**config.mk**
```make
export PLATFORM = ihp-sg13g2
export DESIGN_NAME = wide_inject_shaper
export DESIGN_NICKNAME = d
export VERILOG_FILES = /design/src/rtl/picobello_pkg.sv /design/src/rtl/wide_inject_token_bucket.sv /design/src/rtl/wide_inject_shaper.sv
export SDC_FILE = /design/constraint.sdc
export NUM_CORES = 1
export LEC_CHECK = 0
export CORE_MARGIN = 30
export CORE_UTILIZATION = 45
export CTS_CLUSTER_DIAMETER = 150
export DETAILED_ROUTE_END_ITERATION = 10
export DONT_BUFFER_PORTS = 1
export PLACE_DENSITY_LB_ADDON = 0.1
export RECOVER_POWER = 100
export SYNTH_ARGS = -nofsm -noshare
export SYNTH_HDL_FRONTEND = slang
export SYNTH_SLANG_ARGS = --single-unit
```
**constraint.sdc**
```tcl
create_clock -name clk_i -period 14 [get_ports clk_i]
set_input_delay 4.2 -clock clk_i [delete_from_list [all_inputs] [get_ports clk_i]]
set_output_delay 4.2 -clock clk_i [all_outputs]
set_load 0.02 [all_outputs]
```
**src/rtl/picobello_pkg.sv**
```systemverilog
// Shared types and defaults for the wide AW injection shaper.
// Latency: none (declarations only).
// Backpressure: none (declarations only).
package picobello_pkg;

    localparam int unsigned ShaperCntWidth       = 16;
    localparam int unsigned ShaperMaxOutstanding = 8;

    typedef enum logic [1:0] {
        IDLE  = 2'd0,
        WAIT  = 2'd1,
        ISSUE = 2'd2
    } shaper_state_e;

    // Config-register view of the shaper knobs.
    typedef struct packed {
        logic                      en;
        logic [ShaperCntWidth-1:0] refill_amt;
        logic [ShaperCntWidth-1:0] refill_period;
        logic [ShaperCntWidth-1:0] bucket_max;
    } shaper_cfg_t;

endpackage

```
**src/rtl/wide_inject_token_bucket.sv**
```systemverilog
// Token bucket: periodic refill counter plus saturating deduct/add/clamp token arithmetic.
// Latency: token count reflects a deduct or refill one cycle after the event.
// Backpressure: none; deduct requests are always absorbed (saturating at zero).
module wide_inject_token_bucket #(
    parameter int unsigned CntWidth = 16
) (
    input  logic                clk_i,
    input  logic                rst_i,
    input  logic [CntWidth-1:0] refill_amt_i,
    input  logic [CntWidth-1:0] refill_period_i,
    input  logic [CntWidth-1:0] bucket_max_i,
    input  logic                deduct_i,
    input  logic [8:0]          need_i,
    output logic [CntWidth-1:0] tokens_o
);

    logic [CntWidth-1:0] cnt_q, cnt_d;
    logic [CntWidth-1:0] tokens_q, tokens_d;
    logic [CntWidth-1:0] period_m1;
    logic                refill_evt;
    logic [CntWidth:0]   tok_ext, need_ext, after_ded, after_add;

    // Refill timing and token update; one extra bit keeps the add from wrapping before the clamp.
    always_comb begin
        period_m1 = (refill_period_i == '0) ? '0 : refill_period_i - CntWidth'(1);
        // >= so that shrinking the period mid-count still wraps promptly
        refill_evt = (cnt_q >= period_m1);
        cnt_d      = refill_evt ? '0 : cnt_q + CntWidth'(1);

        tok_ext   = {1'b0, tokens_q};
        need_ext  = (CntWidth+1)'(need_i);
        after_ded = tok_ext;
        if (deduct_i) begin
            after_ded = (tok_ext >= need_ext) ? tok_ext - need_ext : '0;
        end
        after_add = after_ded;
        if (refill_evt) begin
            after_add = after_ded + {1'b0, refill_amt_i};
        end
        tokens_d = (after_add > {1'b0, bucket_max_i}) ? bucket_max_i : after_add[CntWidth-1:0];
    end

    // Counter and token state.
    always_ff @(posedge clk_i or posedge rst_i) begin
        if (rst_i) begin
            cnt_q    <= '0;
            tokens_q <= '0;
        end else begin
            cnt_q    <= cnt_d;
            tokens_q <= tokens_d;
        end
    end

    assign tokens_o = tokens_q;

endmodule

```
**src/rtl/wide_inject_shaper.sv**
```systemverilog
// AW-channel token-bucket shaper for the wide injection port; optional stall counter under WIDE_INJECT_SHAPER_STATS_EN.
// Latency: input handshake at T gives out_aw_valid_o at T+2 at the earliest; one AW per 3 cycles peak.
// Backpressure: in_aw_ready_o only in IDLE; out_aw_valid_o held until out_aw_ready_i, never withdrawn.
module wide_inject_shaper
    import picobello_pkg::*;
#(
    parameter  int unsigned AwWidth        = 64,
    parameter  int unsigned CntWidth       = ShaperCntWidth,
    parameter  int unsigned MaxOutstanding = ShaperMaxOutstanding,
    localparam int unsigned OutW           = $clog2(MaxOutstanding + 1)
) (
    input  logic                clk_i,
    input  logic                rst_i,
    input  logic                en_i,
    input  logic [CntWidth-1:0] refill_amt_i,
    input  logic [CntWidth-1:0] refill_period_i,
    input  logic [CntWidth-1:0] bucket_max_i,
    input  logic                in_aw_valid_i,
    output logic                in_aw_ready_o,
    input  logic [7:0]          in_aw_len_i,
    input  logic [AwWidth-1:0]  in_aw_i,
    output logic                out_aw_valid_o,
    input  logic                out_aw_ready_i,
    output logic [AwWidth-1:0]  out_aw_o,
    input  logic                b_fire_i,
`ifdef WIDE_INJECT_SHAPER_STATS_EN
    output logic [31:0]         stall_cycles_o,
    input  logic                stats_clr_i,
`endif
    output logic [CntWidth-1:0] tokens_o,
    output logic [OutW-1:0]     outstanding_o
);

    localparam logic [OutW-1:0] MaxOut = OutW'(MaxOutstanding);

    shaper_state_e        state_q, state_d;
    logic [AwWidth-1:0]   aw_q, aw_d;
    logic [8:0]           need_q, need_d;
    logic                 in_aw_ready_q, in_aw_ready_d;
    logic                 out_aw_valid_q, out_aw_valid_d;
    logic [OutW-1:0]      outstanding_q, outstanding_d;
    logic                 out_fire, b_dec, eligible;
    logic [CntWidth-1:0]  tokens;

    wide_inject_token_bucket #(
        .CntWidth (CntWidth)
    ) u_bucket (
        .clk_i           (clk_i),
        .rst_i           (rst_i),
        .refill_amt_i    (refill_amt_i),
        .refill_period_i (refill_period_i),
        .bucket_max_i    (bucket_max_i),
        .deduct_i        (out_fire & en_i),
        .need_i          (need_q),
        .tokens_o        (tokens)
    );

    // Next-state, payload latch, registered handshake outputs and outstanding tracking.
    always_comb begin
        state_d  = state_q;
        aw_d     = aw_q;
        need_d   = need_q;
        out_fire = out_aw_valid_q & out_aw_ready_i;
        // A B with nothing outstanding is a protocol error; ignore it rather than wrap.
        b_dec    = b_fire_i & (outstanding_q != '0);
        // tokens==max lets a burst larger than the whole bucket still go once the bucket is full
        eligible = !en_i || (((tokens >= CntWidth'(need_q)) || (tokens == bucket_max_i))
                             && (outstanding_q < MaxOut));

        unique case (state_q)
            IDLE: begin
                if (in_aw_valid_i) begin
                    aw_d    = in_aw_i;
                    need_d  = {1'b0, in_aw_len_i} + 9'd1;
                    state_d = WAIT;
                end
            end
            WAIT: begin
                if (eligible) state_d = ISSUE;
            end
            ISSUE: begin
                if (out_aw_ready_i) state_d = IDLE;
            end
            default: state_d = IDLE;
        endcase

        in_aw_ready_d  = (state_d == IDLE);
        out_aw_valid_d = (state_d == ISSUE);

        outstanding_d = outstanding_q;
        if (out_fire && !b_dec) outstanding_d = outstanding_q + OutW'(1);
        else if (!out_fire && b_dec) outstanding_d = outstanding_q - OutW'(1);
    end

    // FSM, payload and counter state; reset drops any held AW.
    always_ff @(posedge clk_i or posedge rst_i) begin
        if (rst_i) begin
            state_q        <= IDLE;
            aw_q           <= '0;
            need_q         <= '0;
            in_aw_ready_q  <= 1'b1;
            out_aw_valid_q <= 1'b0;
            outstanding_q  <= '0;
        end else begin
            state_q        <= state_d;
            aw_q           <= aw_d;
            need_q         <= need_d;
            in_aw_ready_q  <= in_aw_ready_d;
            out_aw_valid_q <= out_aw_valid_d;
            outstanding_q  <= outstanding_d;
        end
    end

    b_without_outstanding_a: assert property (@(posedge clk_i) disable iff (rst_i)
        !(b_fire_i && (outstanding_q == '0)));

`ifdef WIDE_INJECT_SHAPER_STATS_EN
    logic [31:0] stall_q, stall_d;

    // Saturating count of cycles parked in WAIT; clear has priority.
    always_comb begin
        stall_d = stall_q;
        if (stats_clr_i) stall_d = '0;
        else if ((state_q == WAIT) && (stall_q != '1)) stall_d = stall_q + 32'd1;
    end

    // Stall counter state.
    always_ff @(posedge clk_i or posedge rst_i) begin
        if (rst_i) stall_q <= '0;
        else       stall_q <= stall_d;
    end

    assign stall_cycles_o = stall_q;
`endif

    assign in_aw_ready_o  = in_aw_ready_q;
    assign out_aw_valid_o = out_aw_valid_q;
    assign out_aw_o       = aw_q;
    assign tokens_o       = tokens;
    assign outstanding_o  = outstanding_q;

endmodule
```
==> run summary, run 1 <==
OUTCOME
-------------------------------------------------------------------------------------
Run status ............................................................. complete, but fails checks
Failing checks ......................................................... max-fanout violations

SETUP PATH
-------------------------------------------------------------------------------------
Crit. End Element ......................................................         flop
Critical Path RT .......................................................    14,180 ps
CP delay by family, top ................................................ simple AND/OR/NAND/NOR gates
Cell breakdown of the critical path .................................... or4_1 -> buf_1 -> or3_1 -> a22oi_1 -> and4_1 -> o21ai_1 -> and3_1 -> nor2_1 -> buf_1 -> buf_1 -> nor2_1 -> a221oi_1 -> a221oi_1 -> o21ai_1 -> nand3_1 -> a221oi_1 -> nand4_1 -> a221oi_1 -> nor4_1 -> nor3_2 -> a21oi_1 -> buf_1 -> mux2_1
Highest-delay cell along the critical path .............................        or4_1
Slowest stage delay, CP ................................................       270 ps
Worst path buffer plus inverter count ..................................            4
CP Launch Type .........................................................   input port
Worst Path Arrival .....................................................      8380 ps
Crit path kind .........................................................    in -> reg
Critical Path Fanout Max ...............................................            8

FLOORPLANNING
-------------------------------------------------------------------------------------
Chip width .............................................................       251 µm
Tap Count ..............................................................            0
Number of placed I/O pins ..............................................          212
Core Box Area ..........................................................   36,000 µm²
Die footprint ..........................................................   62,900 µm²
Cell row count .........................................................           50
Die height .............................................................       251 µm
Starting utilization of the core area ..................................        0.455

FLOW RUN
-------------------------------------------------------------------------------------
Max Cap Violations .....................................................            0

ROUTE
-------------------------------------------------------------------------------------
DRC violation count after routing ......................................            0
Per-cell routed wire length ............................................      36.0 µm
Drt first-iter violations ..............................................          461
Post-DRT Antenna Nets ..................................................            0
Number of detailed-routing iterations run before antenna repair ........            4
Number of vias per cell ................................................         7.14
Via count of the routed design .........................................        7,859
Total length of routed wires ...........................................    39,600 µm

CLOCK NETWORK
-------------------------------------------------------------------------------------
Post-cts gate resize count .............................................            0
H-tree depth reported by CTS ...........................................            4
Total clock buffers created by CTS .....................................           17
Clock sinks ............................................................          112
Post-CTS setup buffer count ............................................            0
Insertion delay of the later-clocked pin in the worst-skew pair ........       310 ps
Clock root buffer ......................................................        buf_8
Buffers from clock root to sink, at most ...............................            2
Clock-pin slew of the registers on the worst-case setup and hold paths .        30 ps
CTS tree ...............................................................        built
Hold-fix buffers at CTS ................................................            0

STA
-------------------------------------------------------------------------------------
Total negative setup slack .............................................         0 ps
Max-fanout violation count .............................................            1
Max Fclk ...............................................................    0.122 GHz
Worst clock skew .......................................................      17.4 ps
Final cycle utilization of the critical path ...........................        0.586
Minimum period implied by the final worst setup slack ..................      8200 ps
Setup repair after global routing missed its margin ....................           no
Worst-Margin Slew ......................................................       457 ps
Worst rel slew slack ...................................................        0.818
Number of pins with negative max-slew slack in the final report ........            0
Total setup violations reported at the end of the flow .................            0
Hold violation count in the final report ...............................            0

YOSYS
-------------------------------------------------------------------------------------
Distinct cell type count of the synthesized netlist ....................           43
Cell taking the most area after synthesis ..............................     dfrbpq_1
Cell types with the largest area share after synthesis ................. dfrbpq_1 (33%), mux2_1 (9.6%), o21ai_1 (4.3%)
Dominant combinational cell family by area after synthesis ............. simple AND/OR/NAND/NOR gates
Mux contribution to synthesized area ...................................        0.100
Share of Yosys cell area claimed by the top area cell type .............        0.335
Synthesis warning total ................................................            1
Fraction of the yosys area taken by sequential cells ...................        0.335
Post-synthesis area per instance .......................................     14.6 µm²
Netlist area before placement ..........................................   16,400 µm²
Post-synthesis share of cell area spent on xor and xnor gates ..........       0.0469
Post-synthesis cell count ..............................................        1,119
Number of synthesized register bits ....................................          112
Ys flop type ...........................................................     dfrbpq_1
Post-synth net total ...................................................        1,245
Area share of and/or/nand/nor cells after synthesis ....................        0.266
Compound-Gate Fraction of Synth Area ...................................        0.158

GRT
-------------------------------------------------------------------------------------
Vias in the first global route .........................................        7,889
All-layer global routing usage .........................................       0.0818
Initial antenna violation count ........................................            0
Final global-route overflow total ......................................            0
Wire length of the first global-routing pass ...........................    58,200 µm
Pin count of the biggest net entering global routing ...................           17

POWER
-------------------------------------------------------------------------------------
Seq pwr share ..........................................................        0.486
Int Power ..............................................................      1.06 mW
Lkg Pwr ................................................................      1300 nW
Gate power share .......................................................        0.355
Switching share of power ...............................................        0.358
Clock power share ......................................................        0.159
IR drop worst, VDD .....................................................    0.00147 V
Reported net switching power ...........................................     0.589 mW
Power Density ..........................................................   100 nW/µm²
Total power ............................................................      1.65 mW

PLACEMENT
-------------------------------------------------------------------------------------
Count of input and output buffers ......................................            0
Hpwl dp ................................................................    33,400 µm
Final weighted congestion in routability-driven placement ..............        0.621

WORST HOLD PATH
-------------------------------------------------------------------------------------
Min-Delay Path Class ...................................................   reg -> reg

CELLS AND AREA
-------------------------------------------------------------------------------------
Layout net count .......................................................        1,228
Antenna cells ..........................................................            0
Area growth from synthesis to layout ...................................       0.233%
Commonest non-fill, non-tap cell in the layout .........................     dfrbpq_1
Commonest non-fill, non-tap cells in the layout ........................ dfrbpq_1 (112), mux2_1 (87), nor2_1 (82)
Layout cell share with drive strength beyond 1 .........................       0.0518
Register area ..........................................................     5490 µm²
Combined area of the multi-input logic cells ...........................     9350 µm²
Filler cells ...........................................................        2,174

## per-layer routing
metal   vias to the layer above  track usage  wire, µm
Metal1                     4009            -         -
Metal2                     3748        0.173     17700
Metal3                       98        0.155     21300
Metal4                        4            0       502
Metal5                        -            0         8
## cell families (layout without fill, tap and decap cells)
logic type	count (synthesis)	count (layout)
and+or+nand+nor	455	455
AOI/OAI and AO/OA	240	240
buffers and inverters	169	150
DFF	112	112
muxes	90	90
xor gates and xnor gates	53	53
## cell usage after synthesis (4+ instances only)
master    number
a21o_1        24
a21oi_1       63
a21oi_2        8
a221oi_1      43
a22oi_1       24
and2_1        33
and3_1        13
and4_1         5
buf_1         59
buf_2         16
buf_4          7
buf_8         15
dfrbpq_1     112
inv_1         69
mux2_1        87
nand2_1       66
nand2b_1      27
nand2b_2       7
nand3_1       46
nand3b_1      10
nand4_1       28
nor2_1        82
nor2b_1       17
nor3_1        39
nor3_2         7
nor4_1        20
o21ai_1       77
or2_1         10
or2_2          4
or3_1         14
or4_1         15
xnor2_1       42
xor2_1        11
## power groups by stage
stage,sequential [mW],combinational [mW],clock (mW)
after global placement,0.809,0.577,0
after floorplan,0.739,0.544,0
after detailed placement,0.808,0.575,0
after global routing,0.816,0.650,0.277
final,0.801,0.584,0.262
after CTS,0.804,0.582,0.266
## registers in the layout, indices dropped and copies added, names as in the netlist
signal,cells
in_aw_ready_o,1
need_q,9
out_aw_o,64
out_aw_valid_o,1
outstanding_o,4
state_q,1
u_bucket.cnt_q,16
u_bucket.tokens_o,16
## area by class of cell
| cell class | count | area share |
|---|---|---|
| clock buffers | 17 | 0.0456 |
| inverters | 69 | 0.0229 |
| multi-input cells | 838 | 0.569 |
| flip-flops and latches | 112 | 0.334 |
| repair buffers | 64 | 0.0283 |
## worst register-to-register path, stage delays in order (launching register included)
cell and delay, ps:
dfrbpq_1 360, inv_1 160, a221oi_1 400, nor3_2 140
or3_1 190, buf_1 150, buf_1 170, a21oi_1 170
buf_1 210, nand3_1 150, a21oi_1 260, a221oi_1 210
or3_1 270, a21oi_1 190, a21oi_1 80, o21ai_1 140
a22oi_1 180, a21o_2 190, nor3_2 130, o21ai_1 80
nor4_1 140, nor3_2 80, a21oi_1 360, buf_1 320
mux2_1 220
## metrics by stage
step / util / instances / hold WS (ps) / setup WS (ps) / instance area [µm²]
after floorplan: - / 1119 / 281 / 6420 / 16400
after global placement: 0.436 / 1083 / 317 / 5650 / 15700
after detailed placement: 0.436 / 1083 / 311 / 5640 / 15700
after CTS: 0.456 / 1100 / 326 / 5940 / 16400
after global routing: 0.456 / 1100 / 337 / 5390 / 16400
final: 0.456 / 1100 / 318 / 5800 / 16400
## path summary, 6_finish.rpt
| kind | from | to | slack (ps) | depth (start not counted) |
|---|---|---|---|---|
| min in group asynchronous | rst_i | out_aw_o[41] | 4090 | 1 |
| worst max register to register | u_bucket.tokens_o[2] | u_bucket.tokens_o[3] | 8930 | 24 |
| worst min-delay path | u_bucket.cnt_q[0] | u_bucket.cnt_q[0] | 320 | 1 |
| worst max-delay path | refill_period_i[1] | u_bucket.tokens_o[3] | 5800 | 23 |
| worst min register to register | u_bucket.cnt_q[0] | u_bucket.cnt_q[0] | 320 | 1 |
| max in group asynchronous | rst_i | out_aw_o[11] | 9010 | 5 |
Power figures use the tool's default switching activity.
==> inputs of run 2 (changes only) <==
- clock period: 14 -> 7.1 ns (I/O delays scaled with it)
==> run 2 against run 1 <==
- the flow still finishes with violations (max-fanout violations)
- global-route usage hardly changed
- first-iteration DRC count shrank 11%
- die area stayed put
- hold slack gained 0.80 ps
- via count fell by 0.32%
- setup slack worse by 4900 ps
- clock power increased by 97%
- critical path type unchanged
- largest power group unchanged
==> run summary, run 2 (synthesized netlist as in run 1, its figures left out) <==
PLACEMENT
-------------------------------------------------------------------------------------
Count of input and output buffers ......................................            0
Cell count after placement .............................................        1,077
Final weighted congestion in routability-driven placement ..............        0.621
Hpwl dp ................................................................    33,300 µm

CLOCK NETWORK
-------------------------------------------------------------------------------------
H-tree depth reported by CTS ...........................................            4
Post-cts gate resize count .............................................            0
Insertion delay of the later-clocked pin in the worst-skew pair ........       310 ps
Clock sinks ............................................................          112
Post-CTS setup buffer count ............................................            0
Clock root buffer ......................................................        buf_8
Clock-pin slew of the registers on the worst-case setup and hold paths .        30 ps
Hold-fix buffers at CTS ................................................            0
Buffers from clock root to sink, at most ...............................            2
CTS tree ...............................................................        built
Total clock buffers created by CTS .....................................           17

FLOORPLANNING
-------------------------------------------------------------------------------------
Starting utilization of the core area ..................................        0.455
Cell row count .........................................................           50
Number of placed I/O pins ..............................................          212
Die height .............................................................       251 µm
Tap Count ..............................................................            0
Core Box Area ..........................................................   36,000 µm²
Chip width .............................................................       251 µm
Die footprint ..........................................................   62,900 µm²

POWER
-------------------------------------------------------------------------------------
IR drop worst, VDD .....................................................    0.00532 V
Reported net switching power ...........................................      1.17 mW
Clock power share ......................................................        0.158
Switching share of power ...............................................        0.359
Seq pwr share ..........................................................        0.488
Int Power ..............................................................      2.08 mW
Power Density ..........................................................   198 nW/µm²
Lkg Pwr ................................................................      1310 nW
Gate power share .......................................................        0.353

STA
-------------------------------------------------------------------------------------
Total setup violations reported at the end of the flow .................            0
Minimum period implied by the final worst setup slack ..................      6150 ps
Worst clock skew .......................................................      24.5 ps
Total negative setup slack .............................................         0 ps
Worst rel slew slack ...................................................        0.800
Final cycle utilization of the critical path ...........................        0.867
Worst hold slack .......................................................       319 ps
Hold violation count in the final report ...............................            0
Max Fclk ...............................................................    0.163 GHz
Setup repair after global routing missed its margin ....................           no
Worst-Margin Slew ......................................................       503 ps
Max-fanout violation count .............................................            1
Number of pins with negative max-slew slack in the final report ........            0

SETUP PATH
-------------------------------------------------------------------------------------
Capture instance of the worst register-to-register path ................ u_bucket.tokens_o[6]
Cell count along the critical path .....................................           22
Critical path capture point ............................................ u_bucket.tokens_o[6]
Critical Path Fanout Max ...............................................            8
CP delay by family, top ................................................ simple AND/OR/NAND/NOR gates
Crit. End Element ......................................................         flop
Number of cells on the worst reg-to-reg path ...........................           23
CP Launch Type .........................................................   input port
CP startpoint .......................................................... refill_period_i[1]
Cell breakdown of the critical path .................................... or4_1 -> nor4_1 -> and2_1 -> mux2_1 -> nor3_1 -> nand3_1 -> nand2_1 -> buf_1 -> nand3_1 -> nand4_1 -> nand4_1 -> a221oi_1 -> or4_1 -> nand3_1 -> a221oi_1 -> nand4_1 -> a221oi_1 -> nor4_1 -> nor3_2 -> a21oi_1 -> buf_1 -> mux2_1
Worst Path Arrival .....................................................      6330 ps
Worst path buffer plus inverter count ..................................            2
R2R Setup Slk ..........................................................      2090 ps
Slowest stage delay, CP ................................................       320 ps
Beginning of the worst register-to-register path ....................... u_bucket.tokens_o[2]
Crit path kind .........................................................    in -> reg
Critical Path RT .......................................................      7270 ps
Highest-delay cell along the critical path .............................       nor4_1

GRT
-------------------------------------------------------------------------------------
Initial antenna violation count ........................................            0
Metal3 capacity usage during global routing ............................        0.154
Global-route track usage on Metal2 .....................................        0.175
Busiest layer in global routing ........................................       Metal2
Wire length of the first global-routing pass ...........................    58,400 µm
Final global-route overflow total ......................................            0
All-layer global routing usage .........................................       0.0820
Vias in the first global route .........................................        7,851
GR Layer Usage Metal4 ..................................................            0
Pin count of the biggest net entering global routing ...................           17

CELLS AND AREA
-------------------------------------------------------------------------------------
Filler cells ...........................................................        2,149
Commonest non-fill, non-tap cells in the layout ........................ dfrbpq_1 (112), mux2_1 (87), nor2_1 (82)
Commonest non-fill, non-tap cell in the layout .........................     dfrbpq_1
Flip-flop count of the largest register after layout ...................           64
Antenna cells ..........................................................            0
Area growth from synthesis to layout ...................................     -0.0335%
Non-filler cells in the finished layout ................................        1,094
Combined area of the multi-input logic cells ...........................     9350 µm²
Register area ..........................................................     5490 µm²
Layout cell share with drive strength beyond 1 .........................       0.0521
Layout net count .......................................................        1,222

WORST HOLD PATH
-------------------------------------------------------------------------------------
Worst min-delay path startpoint ........................................ u_bucket.cnt_q[0]
Min-Delay Path Class ...................................................   reg -> reg

ROUTE
-------------------------------------------------------------------------------------
Metal4 Routed Length ...................................................       711 µm
DRC violation count after routing ......................................            0
Number of vias per cell ................................................         7.16
Post-DRT Antenna Nets ..................................................            0
Via count of the routed design .........................................        7,834
DR WL Metal3 ...........................................................    21,300 µm
Post-route Metal2 wirelength ...........................................    17,800 µm
Number of detailed-routing iterations run before antenna repair ........            5
Total length of routed wires ...........................................    39,800 µm
Drt first-iter violations ..............................................          411
Per-cell routed wire length ............................................      36.4 µm

OUTCOME
-------------------------------------------------------------------------------------
Run status ............................................................. complete, but fails checks
Failing checks ......................................................... max-fanout violations

FLOW RUN
-------------------------------------------------------------------------------------
Max Cap Violations .....................................................            0

==> run 2: routing by layer <==
layer   vias to the layer above  part of all wire
Metal3                      147              0.53
Metal5                        -           0.00023
Metal4                        4             0.018
Metal1                     3992                 -
Metal2                     3691              0.45
==> run 2: per-stage QoR <==
step	worst slack, ps	total power, mW	utilization	area [µm²]
floorplan	1590	2.53	-	16400
global placement	831	2.73	0.434	15600
detailed placement	800	2.73	0.434	15600
CTS	1090	3.26	0.455	16400
global route	573	3.44	0.455	16400
finish	946	3.25	0.455	16400
==> run 2: worst register-to-register path, stage by stage, from the launching register on <==
cell	delay, ps
dfrbpq_1	340
inv_1	150
a221oi_1	410
nor3_2	140
or3_1	260
buf_1	190
a21oi_1	220
buf_1	240
a21oi_1	140
nor2_1	240
nand3_1	220
nand3b_1	180
a21oi_1	190
a21oi_1	90
o21ai_1	170
a22oi_1	190
a221oi_1	180
or4_1	170
o21ai_1	60
nor4_1	140
nor3_2	80
a21oi_1	370
buf_1	320
mux2_1	210
==> run 2: cell type report <==
cell class                 instances  share of cell area
multi-input combinational        838               0.571
sequential                       112               0.335
clock buffer                      17              0.0457
timing repair buffer              58              0.0257
inverter                          69              0.0229
==> run 2: worst min-delay path by stage <==
stage,endpoint,slack [ps],depth (start not counted)
2_1_floorplan,u_bucket.cnt_q[0],280,1
3_3_place_gp,need_q[0],320,2
3_5_place_dp,need_q[0],310,2
4_1_cts,u_bucket.cnt_q[0],330,1
5_1_grt,u_bucket.cnt_q[0],350,1
6_report,u_bucket.cnt_q[0],320,1
==> run 2: power groups by stage <==
stage	Sequential (mW)	Combinational [mW]	Clock [mW]
3_5_place_dp	1.60	1.13	0
3_3_place_gp	1.60	1.13	0
4_1_cts	1.59	1.14	0.522
6_report	1.59	1.15	0.515
2_1_floorplan	1.46	1.07	0
5_1_grt	1.62	1.27	0.546
